## config.mk

```make
export PLATFORM = ihp-sg13g2
export DESIGN_NAME = dvfs_sequencer
export DESIGN_NICKNAME = d
export VERILOG_FILES = /design/src/rtl/dvfs_sequencer.sv
export SDC_FILE = /design/constraint.sdc
export NUM_CORES = 1
export LEC_CHECK = 0
export ABC_AREA = 1
export BUFFER_PORTS_ARGS = -buffer_cell sg13g2_buf_1
export CAP_MARGIN = 5
export CORE_ASPECT_RATIO = 1.5
export CORE_MARGIN = 20
export CORE_UTILIZATION = 45
export DETAILED_ROUTE_END_ITERATION = 12
export PLACE_DENSITY_LB_ADDON = 0.1
export RECOVER_POWER = 100
export SYNTH_ARGS = -nofsm -noshare
export SYNTH_HDL_FRONTEND = slang
export SYNTH_SLANG_ARGS = --single-unit
```

## constraint.sdc

```tcl
create_clock -name clk -period 2.7 [get_ports clk]
set_input_delay 0.54 -clock clk [delete_from_list [all_inputs] [get_ports clk]]
set_output_delay 0.54 -clock clk [all_outputs]
set_load 0.02 [all_outputs]
```

## src/rtl/dvfs_sequencer.sv

```systemverilog
// DVFS sequencer: orders regulator and clock-divider changes so the clock
// never outruns the rail. Raising: voltage first, then frequency once the
// rail has settled. Lowering: frequency first, then voltage after a fixed wait.
// Also watches the rail for undervoltage while idle.
//
// state    | meaning
// IDLE     | ready for a request; undervoltage monitor active
// WAIT_V   | vdd_sel raised, waiting for the rail to settle or time out
// F_SETTLE | freq_sel lowered, waiting before dropping vdd_sel
// FINISH   | transition committed; done pulses for this one cycle
module dvfs_sequencer #(
  parameter logic [15:0] TH0           = 16'h2000,
  parameter logic [15:0] TH1           = 16'h3000,
  parameter logic [15:0] TH2           = 16'h4000,
  parameter logic [15:0] TH3           = 16'h5000,
  parameter int          STABLE_CYCLES = 4,
  parameter int          FREQ_SETTLE   = 8,
  parameter int          TIMEOUT       = 1024
) (
  input  logic        clk,
  input  logic        rst,
  input  logic        req_valid,
  input  logic [1:0]  req_level,
  output logic        req_ready,
  input  logic [15:0] voltage_adc,
  output logic [1:0]  vdd_sel,
  output logic [1:0]  freq_sel,
  output logic [1:0]  cur_level,
  output logic        busy,
  output logic        done,
  output logic        err_timeout,
  output logic        uv_alarm
);

  localparam int CW = $clog2(TIMEOUT + 1);
  localparam logic [CW-1:0] STABLE_C  = CW'(STABLE_CYCLES);
  localparam logic [CW-1:0] SETTLE_C  = CW'(FREQ_SETTLE);
  localparam logic [CW-1:0] TIMEOUT_C = CW'(TIMEOUT);

  typedef enum logic [1:0] {IDLE, WAIT_V, F_SETTLE, FINISH} state_t;

  state_t        state_q;
  logic [1:0]    tgt_q, vdd_q, freq_q, cur_q;
  logic          done_q, err_q, uv_q;
  logic [CW-1:0] stab_q, settle_q, tmo_q, uv_cnt_q;
  logic [CW-1:0] stab_d, settle_d, tmo_d, uv_cnt_d;
  logic          tgt_in_range, cur_low;

  function automatic logic [15:0] th_of(input logic [1:0] lvl);
    logic [15:0] th;
    case (lvl)
      2'd0:    th = TH0;
      2'd1:    th = TH1;
      2'd2:    th = TH2;
      default: th = TH3;
    endcase
    return th;
  endfunction

  // Counters stick at all-ones instead of wrapping.
  function automatic logic [CW-1:0] sat_inc(input logic [CW-1:0] v);
    return (v == '1) ? v : v + CW'(1);
  endfunction

  // Next counter values; the FSM decides which ones to commit.
  always_comb begin
    tgt_in_range = (voltage_adc >= th_of(tgt_q));
    cur_low      = (voltage_adc <  th_of(cur_q));
    stab_d       = tgt_in_range ? sat_inc(stab_q) : '0;
    settle_d     = sat_inc(settle_q);
    tmo_d        = sat_inc(tmo_q);
    uv_cnt_d     = cur_low ? sat_inc(uv_cnt_q) : '0;
  end

  // Sequencer FSM with all outputs registered.
  always_ff @(posedge clk) begin
    if (rst) begin
      state_q  <= IDLE;
      tgt_q    <= '0;
      vdd_q    <= '0;
      freq_q   <= '0;
      cur_q    <= '0;
      done_q   <= 1'b0;
      err_q    <= 1'b0;
      uv_q     <= 1'b0;
      stab_q   <= '0;
      settle_q <= '0;
      tmo_q    <= '0;
      uv_cnt_q <= '0;
    end else begin
      done_q <= 1'b0;
      case (state_q)
        IDLE: begin
          if (req_valid) begin
            tgt_q    <= req_level;
            err_q    <= 1'b0;
            stab_q   <= '0;
            settle_q <= '0;
            tmo_q    <= '0;
            uv_cnt_q <= '0;
            uv_q     <= 1'b0;
            if (req_level == cur_q) begin
              state_q <= FINISH;
              done_q  <= 1'b1;
            end else if (req_level > cur_q) begin
              vdd_q   <= req_level;
              state_q <= WAIT_V;
            end else begin
              freq_q  <= req_level;
              state_q <= F_SETTLE;
            end
          end else begin
            uv_cnt_q <= uv_cnt_d;
            uv_q     <= (uv_cnt_d >= STABLE_C);
          end
        end
        WAIT_V: begin
          stab_q <= stab_d;
          tmo_q  <= tmo_d;
          // Settling wins over a timeout landing on the same cycle.
          if (stab_d >= STABLE_C) begin
            freq_q  <= tgt_q;
            cur_q   <= tgt_q;
            state_q <= FINISH;
            done_q  <= 1'b1;
          end else if (tmo_d >= TIMEOUT_C) begin
            vdd_q   <= cur_q;
            err_q   <= 1'b1;
            state_q <= IDLE;
          end
        end
        F_SETTLE: begin
          // vdd drops on the last settle cycle; FINISH follows one cycle later.
          if (settle_q >= SETTLE_C) begin
            vdd_q   <= tgt_q;
            cur_q   <= tgt_q;
            state_q <= FINISH;
            done_q  <= 1'b1;
          end else begin
            settle_q <= settle_d;
            if (settle_d >= SETTLE_C) begin
              vdd_q <= tgt_q;
              cur_q <= tgt_q;
            end
          end
        end
        FINISH:  state_q <= IDLE;
        default: state_q <= IDLE;
      endcase
    end
  end

  assign req_ready   = (state_q == IDLE);
  assign busy        = ~req_ready;
  assign vdd_sel     = vdd_q;
  assign freq_sel    = freq_q;
  assign cur_level   = cur_q;
  assign done        = done_q;
  assign err_timeout = err_q;
  assign uv_alarm    = uv_q;

endmodule

```

==> results of run 1 <==
-- state kept, by name (all words and copies together), names as in the netlist --
register / flops
uv_alarm: 1
done: 1
err_timeout: 1
stab_q: 11
freq_sel: 2
vdd_sel: 2
state_q: 2
settle_q: 11
cur_level: 2
uv_cnt_q: 11
tmo_q: 11
tgt_q: 2
-- cell type report --
class	instances	area share, %
Clock buffer	17	10.1
Clock inverter	7	0.513
Inverter	54	3.96
Multi-Input combinational cell	319	38.7
Sequential cell	57	37.6
Tie cell	57	5.57
Timing Repair Buffer	37	3.61
-- cells in the mapped netlist --
cell	n
sg13g2_nand2_1	77
sg13g2_a21oi_1	57
sg13g2_dfrbpq_1	57
sg13g2_inv_1	54
sg13g2_nor2_1	42
sg13g2_o21ai_1	36
sg13g2_nand3_1	21
sg13g2_xnor2_1	15
sg13g2_nor3_1	14
sg13g2_buf_1	12
sg13g2_a21o_1	9
sg13g2_nand2_2	7
sg13g2_nor2b_1	7
sg13g2_xor2_1	7
sg13g2_a221oi_1	4
sg13g2_nand4_1	4
sg13g2_nor3_2	4
sg13g2_nand2b_1	3
sg13g2_nor2_2	3
sg13g2_nor2b_2	3
sg13g2_a22oi_1	2
sg13g2_and2_1	2
sg13g2_buf_2	1
sg13g2_nand3b_1	1
sg13g2_nor4_1	1
sg13g2_tiehi	1
-- per-layer routing --
metal   wire, um  vias up  GRT usage [%]
Metal2      6380     1310           17.9
Metal1         -     1648              -
Metal5         0        -              0
Metal3      3770       62           8.48
Metal4       319        0          0.207
-- placed cells by master, fill, tap and decap left out, types with 2 or more instances in the layout --
cell	instances
sg13g2_nor3_1	18
sg13g2_nor2b_1	9
sg13g2_buf_16	16
sg13g2_a21oi_1	57
sg13g2_a22oi_1	2
sg13g2_o21ai_1	36
sg13g2_nand4_1	4
sg13g2_nor2_2	2
sg13g2_nand2_2	4
sg13g2_tiehi	57
sg13g2_a221oi_1	4
sg13g2_nand2_1	80
sg13g2_nor2_1	43
sg13g2_buf_1	37
sg13g2_xnor2_1	15
sg13g2_dfrbpq_1	57
sg13g2_xor2_1	7
sg13g2_and2_1	2
sg13g2_nand3_1	21
sg13g2_nand2b_1	3
sg13g2_inv_1	61
sg13g2_a21o_1	9
-- through the flow --
stage | total power [W] | worst slack, ns | hold WS [ns] | utilization [%]
2_1_floorplan | 0.00177 | 1.25 | 0.283 | -
5_1_grt | 0.00332 | 0.343 | 0.298 | 56.2
3_3_place_gp | 0.00195 | 0.924 | 0.275 | 50.6
6_report | 0.00316 | 0.625 | 0.282 | 56.2
4_1_cts | 0.00319 | 0.889 | 0.286 | 56.6
3_5_place_dp | 0.00196 | 0.905 | 0.277 | 50.6
-- worst min path at each step --
stage,to,slack [ns],cells after the start
CTS,vdd_sel[1],0.29,2
global placement,vdd_sel[1],0.28,2
floorplan,tmo_q[7],0.28,2
detailed placement,vdd_sel[1],0.28,2
finish,vdd_sel[0],0.28,2
global route,vdd_sel[1],0.30,2
-- kinds of logic after synthesis --
family | Yosys count | synth area share, %
AO/OA/AOI/OAI | 108 | 17.0
buffers and inverters | 67 | 6.38
XOR/XNOR | 22 | 5.22
flip-flops | 57 | 45.7
AND/OR/NAND/NOR | 189 | 25.7
other | 1 | 0.119
-- worst max-delay path, delay by kind of cell (launching register included) --
kind          cells  cell delay (ns)
simple gates     11             1.74
flops             1             0.21
-- where the power goes --
part	switching [W]	internal, W	total [W]
Clock	0.000329	0.000893	0.00122
Sequential	0.0000503	0.00128	0.00133
Combinational	0.000420	0.000188	0.000608
==> tab_implementation.tex, run 1 <==
\begin{tabular}{lr}
\hline
Metric & Value \\
\hline
\multicolumn{2}{l}{\textbf{Timing}} \\
\quad Pins over their slew limit & 0 \\
\quad Slew margin rel. & 83.3\% \\
\quad Aggregate negative setup slack & 0 ns \\
\quad Ratio of final minimum period to clock period & 76.9\% \\
\quad RSZ-0062 raised after global routing & false \\
\quad Post-Route Skew & 0.00904 ns \\
\quad Count of final hold-check violations & 0 \\
\quad Slew at the pin closest to its max-slew limit & 0.420 ns \\
\quad Fmax & 0.482 GHz \\
\quad Tmin final & 2.08 ns \\
\quad Pins over their fanout limit & 1 \\
\quad Setup-failing EPs final & 0 \\
\multicolumn{2}{l}{\textbf{Synth}} \\
\quad Count of cell types in the netlist & 26 \\
\quad Cell type with the largest total area after synthesis & sg13g2\_dfrbpq\_1 \\
\quad Leading post-synthesis cells by cell area & sg13g2\_dfrbpq\_1 46\%, sg13g2\_nand2\_1 9.1\%, sg13g2\_a21oi\_1 8.5\% \\
\quad Share of the yosys chip area belonging to registers & 45.7\% \\
\quad Mean area per synthesized cell & 13.8 um2 \\
\quad Register bit count reported by yosys & 57 \\
\quad Yosys Warn Count & 1 \\
\quad Area share of the largest cell type after synthesis & 45.7\% \\
\quad Netlist area before placement & 6120 um2 \\
\quad Synthesized netlist cell count & 444 \\
\multicolumn{2}{l}{\textbf{Setup path}} \\
\quad CP Data Arrival Time & 2.24 ns \\
\quad Slowest Stage Delay on Critical Path & 0.30 ns \\
\quad Slowest cell on the critical path & sg13g2\_nand3\_1 \\
\quad Crit path cell chain & nand2\_1, nor3\_1, nand4\_1, nor3\_1, nand3\_1, nand3\_1, nand2\_2, nand2\_2, nand2\_1, nand2\_1, nor2b\_1 \\
\quad Kind of start point of the critical path & flip-flop \\
\quad R2R Path End & cur\_level[0] \\
\quad Type of the worst setup path & reg -> reg \\
\quad Logic depth of the worst register-to-register path & 11 \\
\quad RR Startpoint & stab\_q[0] \\
\quad Element type at the critical path end & flip-flop \\
\quad Flop-to-flop setup slack & 0.62 ns \\
\quad Required time of the worst setup path & 2.87 ns \\
\quad Critical-path maximum fanout & 6 \\
\quad Most Frequent Cell on Critical Path & sg13g2\_nand2\_1 \\
\quad Critical Path End & cur\_level[0] \\
\quad Critical path startpoint & stab\_q[0] \\
\multicolumn{2}{l}{\textbf{Clock network}} \\
\quad CTS buffer count & 17 \\
\quad Clock network latency to the later pin of the worst-skew pair & 0.30 ns \\
\quad CTS hold repair buffers & 0 \\
\quad Post-CTS setup buffer count & 0 \\
\quad Maximum buffer depth of the clock tree & 2 \\
\quad Post-cts sizing count & 0 \\
\quad Register clock-pin slew on the reported worst setup and hold paths & 0.03 ns \\
\quad Clock Sink Count & 57 \\
\quad H-tree depth & 4 \\
\quad CTS tree & built \\
\quad Clock root buffer & sg13g2\_buf\_8 \\
\multicolumn{2}{l}{\textbf{Die}} \\
\quad Area enclosed by the die boundary & 24700 um2 \\
\quad Core region area & 13200 um2 \\
\quad Die extent in y & 183 um \\
\quad Total number of placement rows & 37 \\
\quad Starting utilization of the core area & 46.2\% \\
\quad Tap Count & 0 \\
\quad Floorplan die width & 135 um \\
\quad Count of boundary I/O pins & 32 \\
\multicolumn{2}{l}{\textbf{Cells and area}} \\
\quad Final non-filler cell total & 548 \\
\quad Post-synthesis to final-layout area growth & 21.5\% \\
\quad Total Nets Final & 564 \\
\quad Sequential cell area & 2790 um2 \\
\quad Count of fill cells added during filler insertion & 764 \\
\quad Count of inserted antenna diode cells & 0 \\
\quad Area of combinational cells with multiple inputs & 2880 um2 \\
\quad Post-route design area & 7430 um2 \\
\quad Share of layout cells above drive strength 1 & 4.38\% \\
\multicolumn{2}{l}{\textbf{Outcome}} \\
\quad Violated checks & fanout limit \\
\quad Outcome & finished, violations left \\
\multicolumn{2}{l}{\textbf{Global routing}} \\
\quad Initial antenna violation count & 0 \\
\quad Wire length of the first global-routing pass & 17300 um \\
\quad Pin count of the biggest net entering global routing & 17 \\
\quad Global route total overflow & 0 \\
\quad GRT Util Overall & 6.37\% \\
\quad Vias in the first global route & 2902 \\
\multicolumn{2}{l}{\textbf{Routing}} \\
\quad DRC errors left & 0 \\
\quad First DRT Iteration DRCs & 176 \\
\quad Detailed-router iteration count before antenna repair & 4 \\
\quad Remaining number of nets flagged by the antenna check after routing & 0 \\
\quad Wirelength per Cell & 19.1 um \\
\quad Vias per cell & 5.51 \\
\quad Total wire length & 10500 um \\
\quad Number of vias after detailed routing & 3020 \\
\multicolumn{2}{l}{\textbf{Placement}} \\
\quad Placer Congestion & 0.465 \\
\quad Count of input and output buffers & 19 \\
\quad Placed Area & 6700 um2 \\
\quad Post-detailed-placement half-perimeter wirelength & 7980 um \\
\quad Number of placed instances with taps included & 524 \\
\multicolumn{2}{l}{\textbf{Pwr}} \\
\quad Power density of the placed cells & 425 nW/um2 \\
\quad Peak supply drop & 0.00252 V \\
\quad Reported leakage power & 394 nW \\
\multicolumn{2}{l}{\textbf{Hold path}} \\
\quad Worst hold path class & reg -> reg \\
\quad Startpoint of the worst hold path & vdd\_sel[0] \\
\multicolumn{2}{l}{\textbf{Job}} \\
\quad MaxCap Viol Count & 0 \\
\hline
\end{tabular}
No activity file was read; power rests on OpenSTA's default activity.
==> run 2, diff against run 1 <==
--- a/config.mk
+++ b/config.mk
@@ -5,7 +5,7 @@
 export SDC_FILE = /design/constraint.sdc
 export NUM_CORES = 1
 export LEC_CHECK = 0
-export ABC_AREA = 1
+export ABC_AREA = 0
 export BUFFER_PORTS_ARGS = -buffer_cell sg13g2_buf_1
 export CAP_MARGIN = 5
 export CORE_ASPECT_RATIO = 1.5
==> constraint.sdc (replaced) <==
create_clock -name clk -period 1.7 [get_ports clk]
set_input_delay 0.34 -clock clk [delete_from_list [all_inputs] [get_ports clk]]
set_output_delay 0.34 -clock clk [all_outputs]
set_load 0.02 [all_outputs]
==> tab_implementation.tex, run 2 <==
\begin{tabular}{lr}
\hline
Metric & Value \\
\hline
\multicolumn{2}{l}{\textbf{Global routing}} \\
\quad Initial antenna violation count & 0 \\
\quad Vias in the first global route & 3026 \\
\quad GRT Util Overall & 6.62\% \\
\quad Wire length of the first global-routing pass & 18100 um \\
\quad Pin count of the biggest net entering global routing & 17 \\
\quad Global route total overflow & 0 \\
\multicolumn{2}{l}{\textbf{Synth}} \\
\quad Netlist area before placement & 5930 um2 \\
\quad Yosys Warn Count & 1 \\
\quad Count of cell types in the netlist & 30 \\
\quad Synthesized netlist cell count & 406 \\
\quad Leading post-synthesis cells by cell area & sg13g2\_dfrbpq\_1 47\%, sg13g2\_a21oi\_1 8.7\%, sg13g2\_o21ai\_1 6.7\% \\
\quad Most common library cells after synthesis & 57 x sg13g2\_a21oi\_1, 57 x sg13g2\_dfrbpq\_1, 46 x sg13g2\_nor2\_1, 44 x sg13g2\_o21ai\_1, 28 x sg13g2\_nand2\_1 \\
\quad Mean area per synthesized cell & 14.6 um2 \\
\quad Area share of the largest cell type after synthesis & 47.1\% \\
\quad Cell type with the largest total area after synthesis & sg13g2\_dfrbpq\_1 \\
\quad Main flop type after synthesis & sg13g2\_dfrbpq\_1 \\
\quad Share of the yosys chip area belonging to registers & 47.1\% \\
\quad Register bit count reported by yosys & 57 \\
\multicolumn{2}{l}{\textbf{Pwr}} \\
\quad Portion of total power attributed to combinational logic & 7.8\% \\
\quad Psw & 0.000578 W \\
\quad Post-route total power & 0.00323 W \\
\quad Int Power & 0.00265 W \\
\quad Reported leakage power & 372 nW \\
\quad Part of the power in registers & 57.5\% \\
\quad Proportion of total power due to net switching & 17.9\% \\
\quad Clock network fraction of design power & 34.7\% \\
\quad Power density of the placed cells & 460 nW/um2 \\
\quad Peak supply drop & 0.00361 V \\
\multicolumn{2}{l}{\textbf{Placement}} \\
\quad Number of placed instances with taps included & 497 \\
\quad Minimum setup slack after placement & 0.196 ns \\
\quad Placer Congestion & 0.491 \\
\quad Count of input and output buffers & 19 \\
\quad Post-detailed-placement half-perimeter wirelength & 8400 um \\
\multicolumn{2}{l}{\textbf{Setup path}} \\
\quad Logic depth of the worst register-to-register path & 6 \\
\quad Type of the worst setup path & reg -> out \\
\quad Critical-path maximum fanout & 6 \\
\quad Kind of start point of the critical path & flip-flop \\
\quad CP Data Arrival Time & 1.16 ns \\
\quad Critical Path End & req\_ready \\
\quad Slowest cell on the critical path & sg13g2\_dfrbpq\_1 \\
\quad Flop-to-flop setup slack & 0.23 ns \\
\quad Slowest Stage Delay on Critical Path & 0.23 ns \\
\quad Crit path cell chain & inv\_1, nand2\_1, inv\_1, buf\_1, buf\_1 \\
\quad R2R Path End & vdd\_sel[0] \\
\quad Required time of the worst setup path & 1.36 ns \\
\quad RR Startpoint & stab\_q[0] \\
\quad Element type at the critical path end & output pin \\
\quad Critical path startpoint & state\_q[1] \\
\multicolumn{2}{l}{\textbf{Cells and area}} \\
\quad Count of inserted antenna diode cells & 0 \\
\quad Post-synthesis to final-layout area growth & 18.3\% \\
\quad Share of layout cells above drive strength 1 & 3.84\% \\
\quad Final non-filler cell total & 521 \\
\quad Total Nets Final & 537 \\
\quad Commonest non-fill, non-tap cells in the layout & 57 x sg13g2\_a21oi\_1, 57 x sg13g2\_dfrbpq\_1, 57 x sg13g2\_tiehi \\
\multicolumn{2}{l}{\textbf{Timing}} \\
\quad Count of final hold-check violations & 0 \\
\quad Slew at the pin closest to its max-slew limit & 0.382 ns \\
\quad Ratio of final minimum period to clock period & 88.0\% \\
\quad Worst path setup slack after routing & 0.205 ns \\
\quad Aggregate negative setup slack & 0 ns \\
\quad RSZ-0062 raised after global routing & false \\
\quad Setup-failing EPs final & 0 \\
\quad Post-Route Skew & 0.00621 ns \\
\quad Pins over their slew limit & 0 \\
\quad Pins over their fanout limit & 1 \\
\quad Tmin final & 1.50 ns \\
\quad Final Hold Slack & 0.240 ns \\
\quad Slew margin rel. & 84.7\% \\
\quad Fmax & 0.669 GHz \\
\multicolumn{2}{l}{\textbf{Clock network}} \\
\quad H-tree depth & 4 \\
\quad Post-CTS setup buffer count & 0 \\
\quad Maximum buffer depth of the clock tree & 2 \\
\quad Clock network latency to the later pin of the worst-skew pair & 0.33 ns \\
\quad Clock Sink Count & 57 \\
\quad CTS hold repair buffers & 0 \\
\quad Clock root buffer & sg13g2\_buf\_4 \\
\quad CTS buffer count & 17 \\
\quad Register clock-pin slew on the reported worst setup and hold paths & 0.03 ns \\
\quad Post-cts sizing count & 0 \\
\quad CTS tree & built \\
\multicolumn{2}{l}{\textbf{Die}} \\
\quad Total number of placement rows & 36 \\
\quad Tap Count & 0 \\
\quad Core region area & 12700 um2 \\
\quad Die extent in y & 181 um \\
\quad Count of boundary I/O pins & 32 \\
\quad Floorplan die width & 134 um \\
\quad Starting utilization of the core area & 46.8\% \\
\quad Area enclosed by the die boundary & 24200 um2 \\
\multicolumn{2}{l}{\textbf{Routing}} \\
\quad Detailed-router iteration count before antenna repair & 4 \\
\quad Vias per cell & 5.91 \\
\quad Remaining number of nets flagged by the antenna check after routing & 0 \\
\quad Sum of routed wire segments on Metal2 & 6390 um \\
\quad Number of vias after detailed routing & 3078 \\
\quad First DRT Iteration DRCs & 150 \\
\quad Total wire length & 10900 um \\
\quad Wire length on Metal3 & 4260 um \\
\quad Wirelength per Cell & 20.8 um \\
\quad DRC errors left & 0 \\
\quad Metal4 Routed Length & 209 um \\
\multicolumn{2}{l}{\textbf{Outcome}} \\
\quad Violated checks & fanout limit \\
\quad Outcome & finished, violations left \\
\multicolumn{2}{l}{\textbf{Hold path}} \\
\quad Worst hold path class & in -> reg \\
\quad Hold depth & 2 \\
\multicolumn{2}{l}{\textbf{Job}} \\
\quad MaxCap Viol Count & 0 \\
\hline
\end{tabular}
-- run 2: how the worst min path moves through the flow --
stage,from,end,slack [ns]
3_5_place_dp,settle_q[7],settle_q[7],0.28
4_1_cts,rst,err_timeout,0.23
3_3_place_gp,settle_q[6],settle_q[6],0.28
2_1_floorplan,settle_q[9],settle_q[9],0.26
6_report,rst,err_timeout,0.24
5_1_grt,rst,err_timeout,0.26
-- run 2: worst max-delay path, delay by kind of cell (launching register included) --
kind	cells	cell delay, ns
buffers and inverters	4	0.52
flip-flops	1	0.23
AND/OR/NAND/NOR	1	0.08
-- run 2: area by class of cell --
cell class,count,area [um2]
timing repair buffer,51,372
clock inverter,7,38.1
clock buffer,17,392
multi-input combinational,318,2930
inverter,14,76.2
sequential,57,2790
tie,57,414
fill,753,5660
-- run 2: cells by family after synthesis --
| kind of cell | Yosys count | synth area share [%] |
|---|---|---|
| AOI/OAI and AO/OA | 126 | 20.6 |
| other | 1 | 0.122 |
| muxes | 4 | 1.22 |
| buffers and inverters | 30 | 3.27 |
| DFF | 57 | 47.1 |
| and+or+nand+nor | 188 | 27.7 |
-- run 2: through the flow --
step	utilization [%]	instance area (um2)
after floorplan	-	6340
after global placement	52.0	6590
after detailed placement	52.0	6590
after CTS	55.4	7020
after global routing	55.4	7020
final	55.4	7020
-- run 2: power by group through the flow --
stage	Sequential [W]	Combinational [W]	Clock (W)
2_1_floorplan	0.00187	0.000168	0
3_3_place_gp	0.00187	0.000247	0
3_5_place_dp	0.00187	0.000250	0
4_1_cts	0.00186	0.000250	0.00115
5_1_grt	0.00186	0.000285	0.00120
6_report	0.00186	0.000251	0.00112
-- run 2: routing by layer --
metal	vias to the layer above	share of wire [%]	track usage, %
Metal1	1657	-	-
Metal2	1377	59	18.2
Metal3	44	39	9.35
Metal4	0	1.9	0
Metal5	-	0	0
==> run 3, diff against run 2 <==
--- a/config.mk
+++ b/config.mk
@@ -6,10 +6,10 @@
 export NUM_CORES = 1
 export LEC_CHECK = 0
 export ABC_AREA = 0
-export BUFFER_PORTS_ARGS = -buffer_cell sg13g2_buf_1
+export BUFFER_PORTS_ARGS = -buffer_cell sg13g2_buf_2
 export CAP_MARGIN = 5
 export CORE_ASPECT_RATIO = 1.5
-export CORE_MARGIN = 20
+export CORE_MARGIN = 22
 export CORE_UTILIZATION = 45
 export DETAILED_ROUTE_END_ITERATION = 12
 export PLACE_DENSITY_LB_ADDON = 0.1
==> tab_implementation.tex, run 3 (synthesis gave the netlist of run 2 again) <==
\begin{tabular}{lr}
\hline
Metric & Value \\
\hline
\multicolumn{2}{l}{\textbf{Setup path}} \\
\quad WP depth & 5 \\
\quad Element type at the critical path end & output pin \\
\quad RR Startpoint & stab\_q[2] \\
\quad Logic depth of the worst register-to-register path & 7 \\
\quad Most Frequent Cell on Critical Path & sg13g2\_inv\_1 \\
\quad Cell family contributing the most delay on the critical path & buffers and inverters \\
\quad Kind of start point of the critical path & flip-flop \\
\quad Type of the worst setup path & reg -> out \\
\quad Crit path cell chain & inv\_1, nand2\_1, inv\_1, buf\_1, buf\_2 \\
\quad Required time of the worst setup path & 1.36 ns \\
\quad Slowest cell on the critical path & sg13g2\_buf\_1 \\
\quad Flop-to-flop setup slack & 0.25 ns \\
\quad Critical path startpoint & state\_q[0] \\
\quad CP Data Arrival Time & 1.20 ns \\
\quad Critical path buffers and inverters & 4 \\
\quad Critical Path End & req\_ready \\
\quad R2R Path End & stab\_q[0] \\
\quad Slowest Stage Delay on Critical Path & 0.23 ns \\
\quad Critical-path maximum fanout & 8 \\
\multicolumn{2}{l}{\textbf{Placement}} \\
\quad Post-detailed-placement half-perimeter wirelength & 8160 um \\
\quad Count of input and output buffers & 19 \\
\quad Placer Congestion & 0.489 \\
\quad Placed Area & 6620 um2 \\
\multicolumn{2}{l}{\textbf{Die}} \\
\quad Count of boundary I/O pins & 32 \\
\quad Total number of placement rows & 37 \\
\quad Starting utilization of the core area & 45.3\% \\
\quad Floorplan die width & 138 um \\
\quad Die extent in y & 185 um \\
\quad Core region area & 13100 um2 \\
\quad Tap Count & 0 \\
\quad Area enclosed by the die boundary & 25400 um2 \\
\multicolumn{2}{l}{\textbf{Routing}} \\
\quad Total wire length & 10600 um \\
\quad First DRT Iteration DRCs & 166 \\
\quad Vias per cell & 5.92 \\
\quad Detailed-router iteration count before antenna repair & 4 \\
\quad Number of vias after detailed routing & 3077 \\
\quad Remaining number of nets flagged by the antenna check after routing & 0 \\
\quad Wirelength per Cell & 20.4 um \\
\quad DRC errors left & 0 \\
\multicolumn{2}{l}{\textbf{Clock network}} \\
\quad Post-cts sizing count & 0 \\
\quad Maximum buffer depth of the clock tree & 2 \\
\quad CTS hold repair buffers & 0 \\
\quad Post-CTS setup buffer count & 0 \\
\quad Clock network latency to the later pin of the worst-skew pair & 0.30 ns \\
\quad Clock Sink Count & 57 \\
\quad Register clock-pin slew on the reported worst setup and hold paths & 0.03 ns \\
\quad Clock root buffer & sg13g2\_buf\_8 \\
\quad H-tree depth & 4 \\
\quad CTS tree & built \\
\quad CTS buffer count & 17 \\
\multicolumn{2}{l}{\textbf{Global routing}} \\
\quad Global route total overflow & 0 \\
\quad Initial antenna violation count & 0 \\
\quad Wire length of the first global-routing pass & 17500 um \\
\quad GRT Util Overall & 6.14\% \\
\quad Pin count of the biggest net entering global routing & 17 \\
\quad Vias in the first global route & 2943 \\
\multicolumn{2}{l}{\textbf{Pwr}} \\
\quad Power density of the placed cells & 547 nW/um2 \\
\quad Peak supply drop & 0.00369 V \\
\quad Reported leakage power & 389 nW \\
\multicolumn{2}{l}{\textbf{Timing}} \\
\quad Fmax & 0.649 GHz \\
\quad Post-Route Skew & 0.00996 ns \\
\quad RSZ-0062 raised after global routing & false \\
\quad Aggregate negative setup slack & 0 ns \\
\quad Count of final hold-check violations & 0 \\
\quad Slew margin rel. & 87.3\% \\
\quad Tmin final & 1.54 ns \\
\quad Pins over their slew limit & 0 \\
\quad Setup-failing EPs final & 0 \\
\quad Ratio of final minimum period to clock period & 90.6\% \\
\quad Pins over their fanout limit & 1 \\
\quad Slew at the pin closest to its max-slew limit & 0.318 ns \\
\multicolumn{2}{l}{\textbf{Cells and area}} \\
\quad Total Nets Final & 536 \\
\quad Post-synthesis to final-layout area growth & 24.4\% \\
\quad Post-route design area & 7380 um2 \\
\quad Count of fill cells added during filler insertion & 765 \\
\quad Share of layout cells above drive strength 1 & 5.38\% \\
\quad End-of-flow core utilization & 56.4\% \\
\quad Commonest non-fill, non-tap cells in the layout & 57 x sg13g2\_a21oi\_1, 57 x sg13g2\_dfrbpq\_1, 57 x sg13g2\_tiehi \\
\quad Count of inserted antenna diode cells & 0 \\
\multicolumn{2}{l}{\textbf{Outcome}} \\
\quad Violated checks & fanout limit \\
\quad Outcome & finished, violations left \\
\multicolumn{2}{l}{\textbf{Job}} \\
\quad MaxCap Viol Count & 0 \\
\multicolumn{2}{l}{\textbf{Hold path}} \\
\quad Worst hold path class & in -> reg \\
\hline
\end{tabular}
[run 3: layer usage]
layer	GRT usage (%)	wire, um	vias up
Metal4	0	172	0
Metal1	-	-	1663
Metal3	8.29	4130	48
Metal5	0	0	-
Metal2	17.6	6290	1366
[run 3: per-stage QoR]
stage               setup WS, ns  hold slack, ns  std cells  power, W
floorplan                  0.464           0.265        462   0.00204
global placement           0.218           0.277        496   0.00212
detailed placement         0.218           0.278        496   0.00212
CTS                        0.209           0.212        520   0.00408
global route              0.0642           0.223        520   0.00417
finish                     0.160           0.217        520   0.00404
[run 3: layout make-up]
type                       instances  area [um2]  share of cell area (%)
tie                               57         414                    5.60
clock inverter                     7        38.1                   0.516
clock buffer                      17         749                    10.2
timing repair buffer              50         379                    5.14
multi-input combinational        318        2930                    39.7
sequential                        57        2790                    37.8
inverter                          14        76.2                    1.03
[run 3: power breakdown]
group / internal, W / switching, W
clock network: 0.00142 / 0.000518
registers: 0.00185 / 0.0000125
logic: 0.0000843 / 0.000163
total: 0.00335 / 0.000693
[run 3: worst min path at each step]
stage | start | to | slack [ns] | cells after the start
floorplan | settle_q[9] | settle_q[9] | 0.26 | 1
global placement | settle_q[5] | settle_q[5] | 0.28 | 1
detailed placement | settle_q[5] | settle_q[5] | 0.28 | 1
CTS | rst | settle_q[2] | 0.21 | 2
global route | rst | settle_q[2] | 0.22 | 2
finish | rst | settle_q[2] | 0.22 | 2
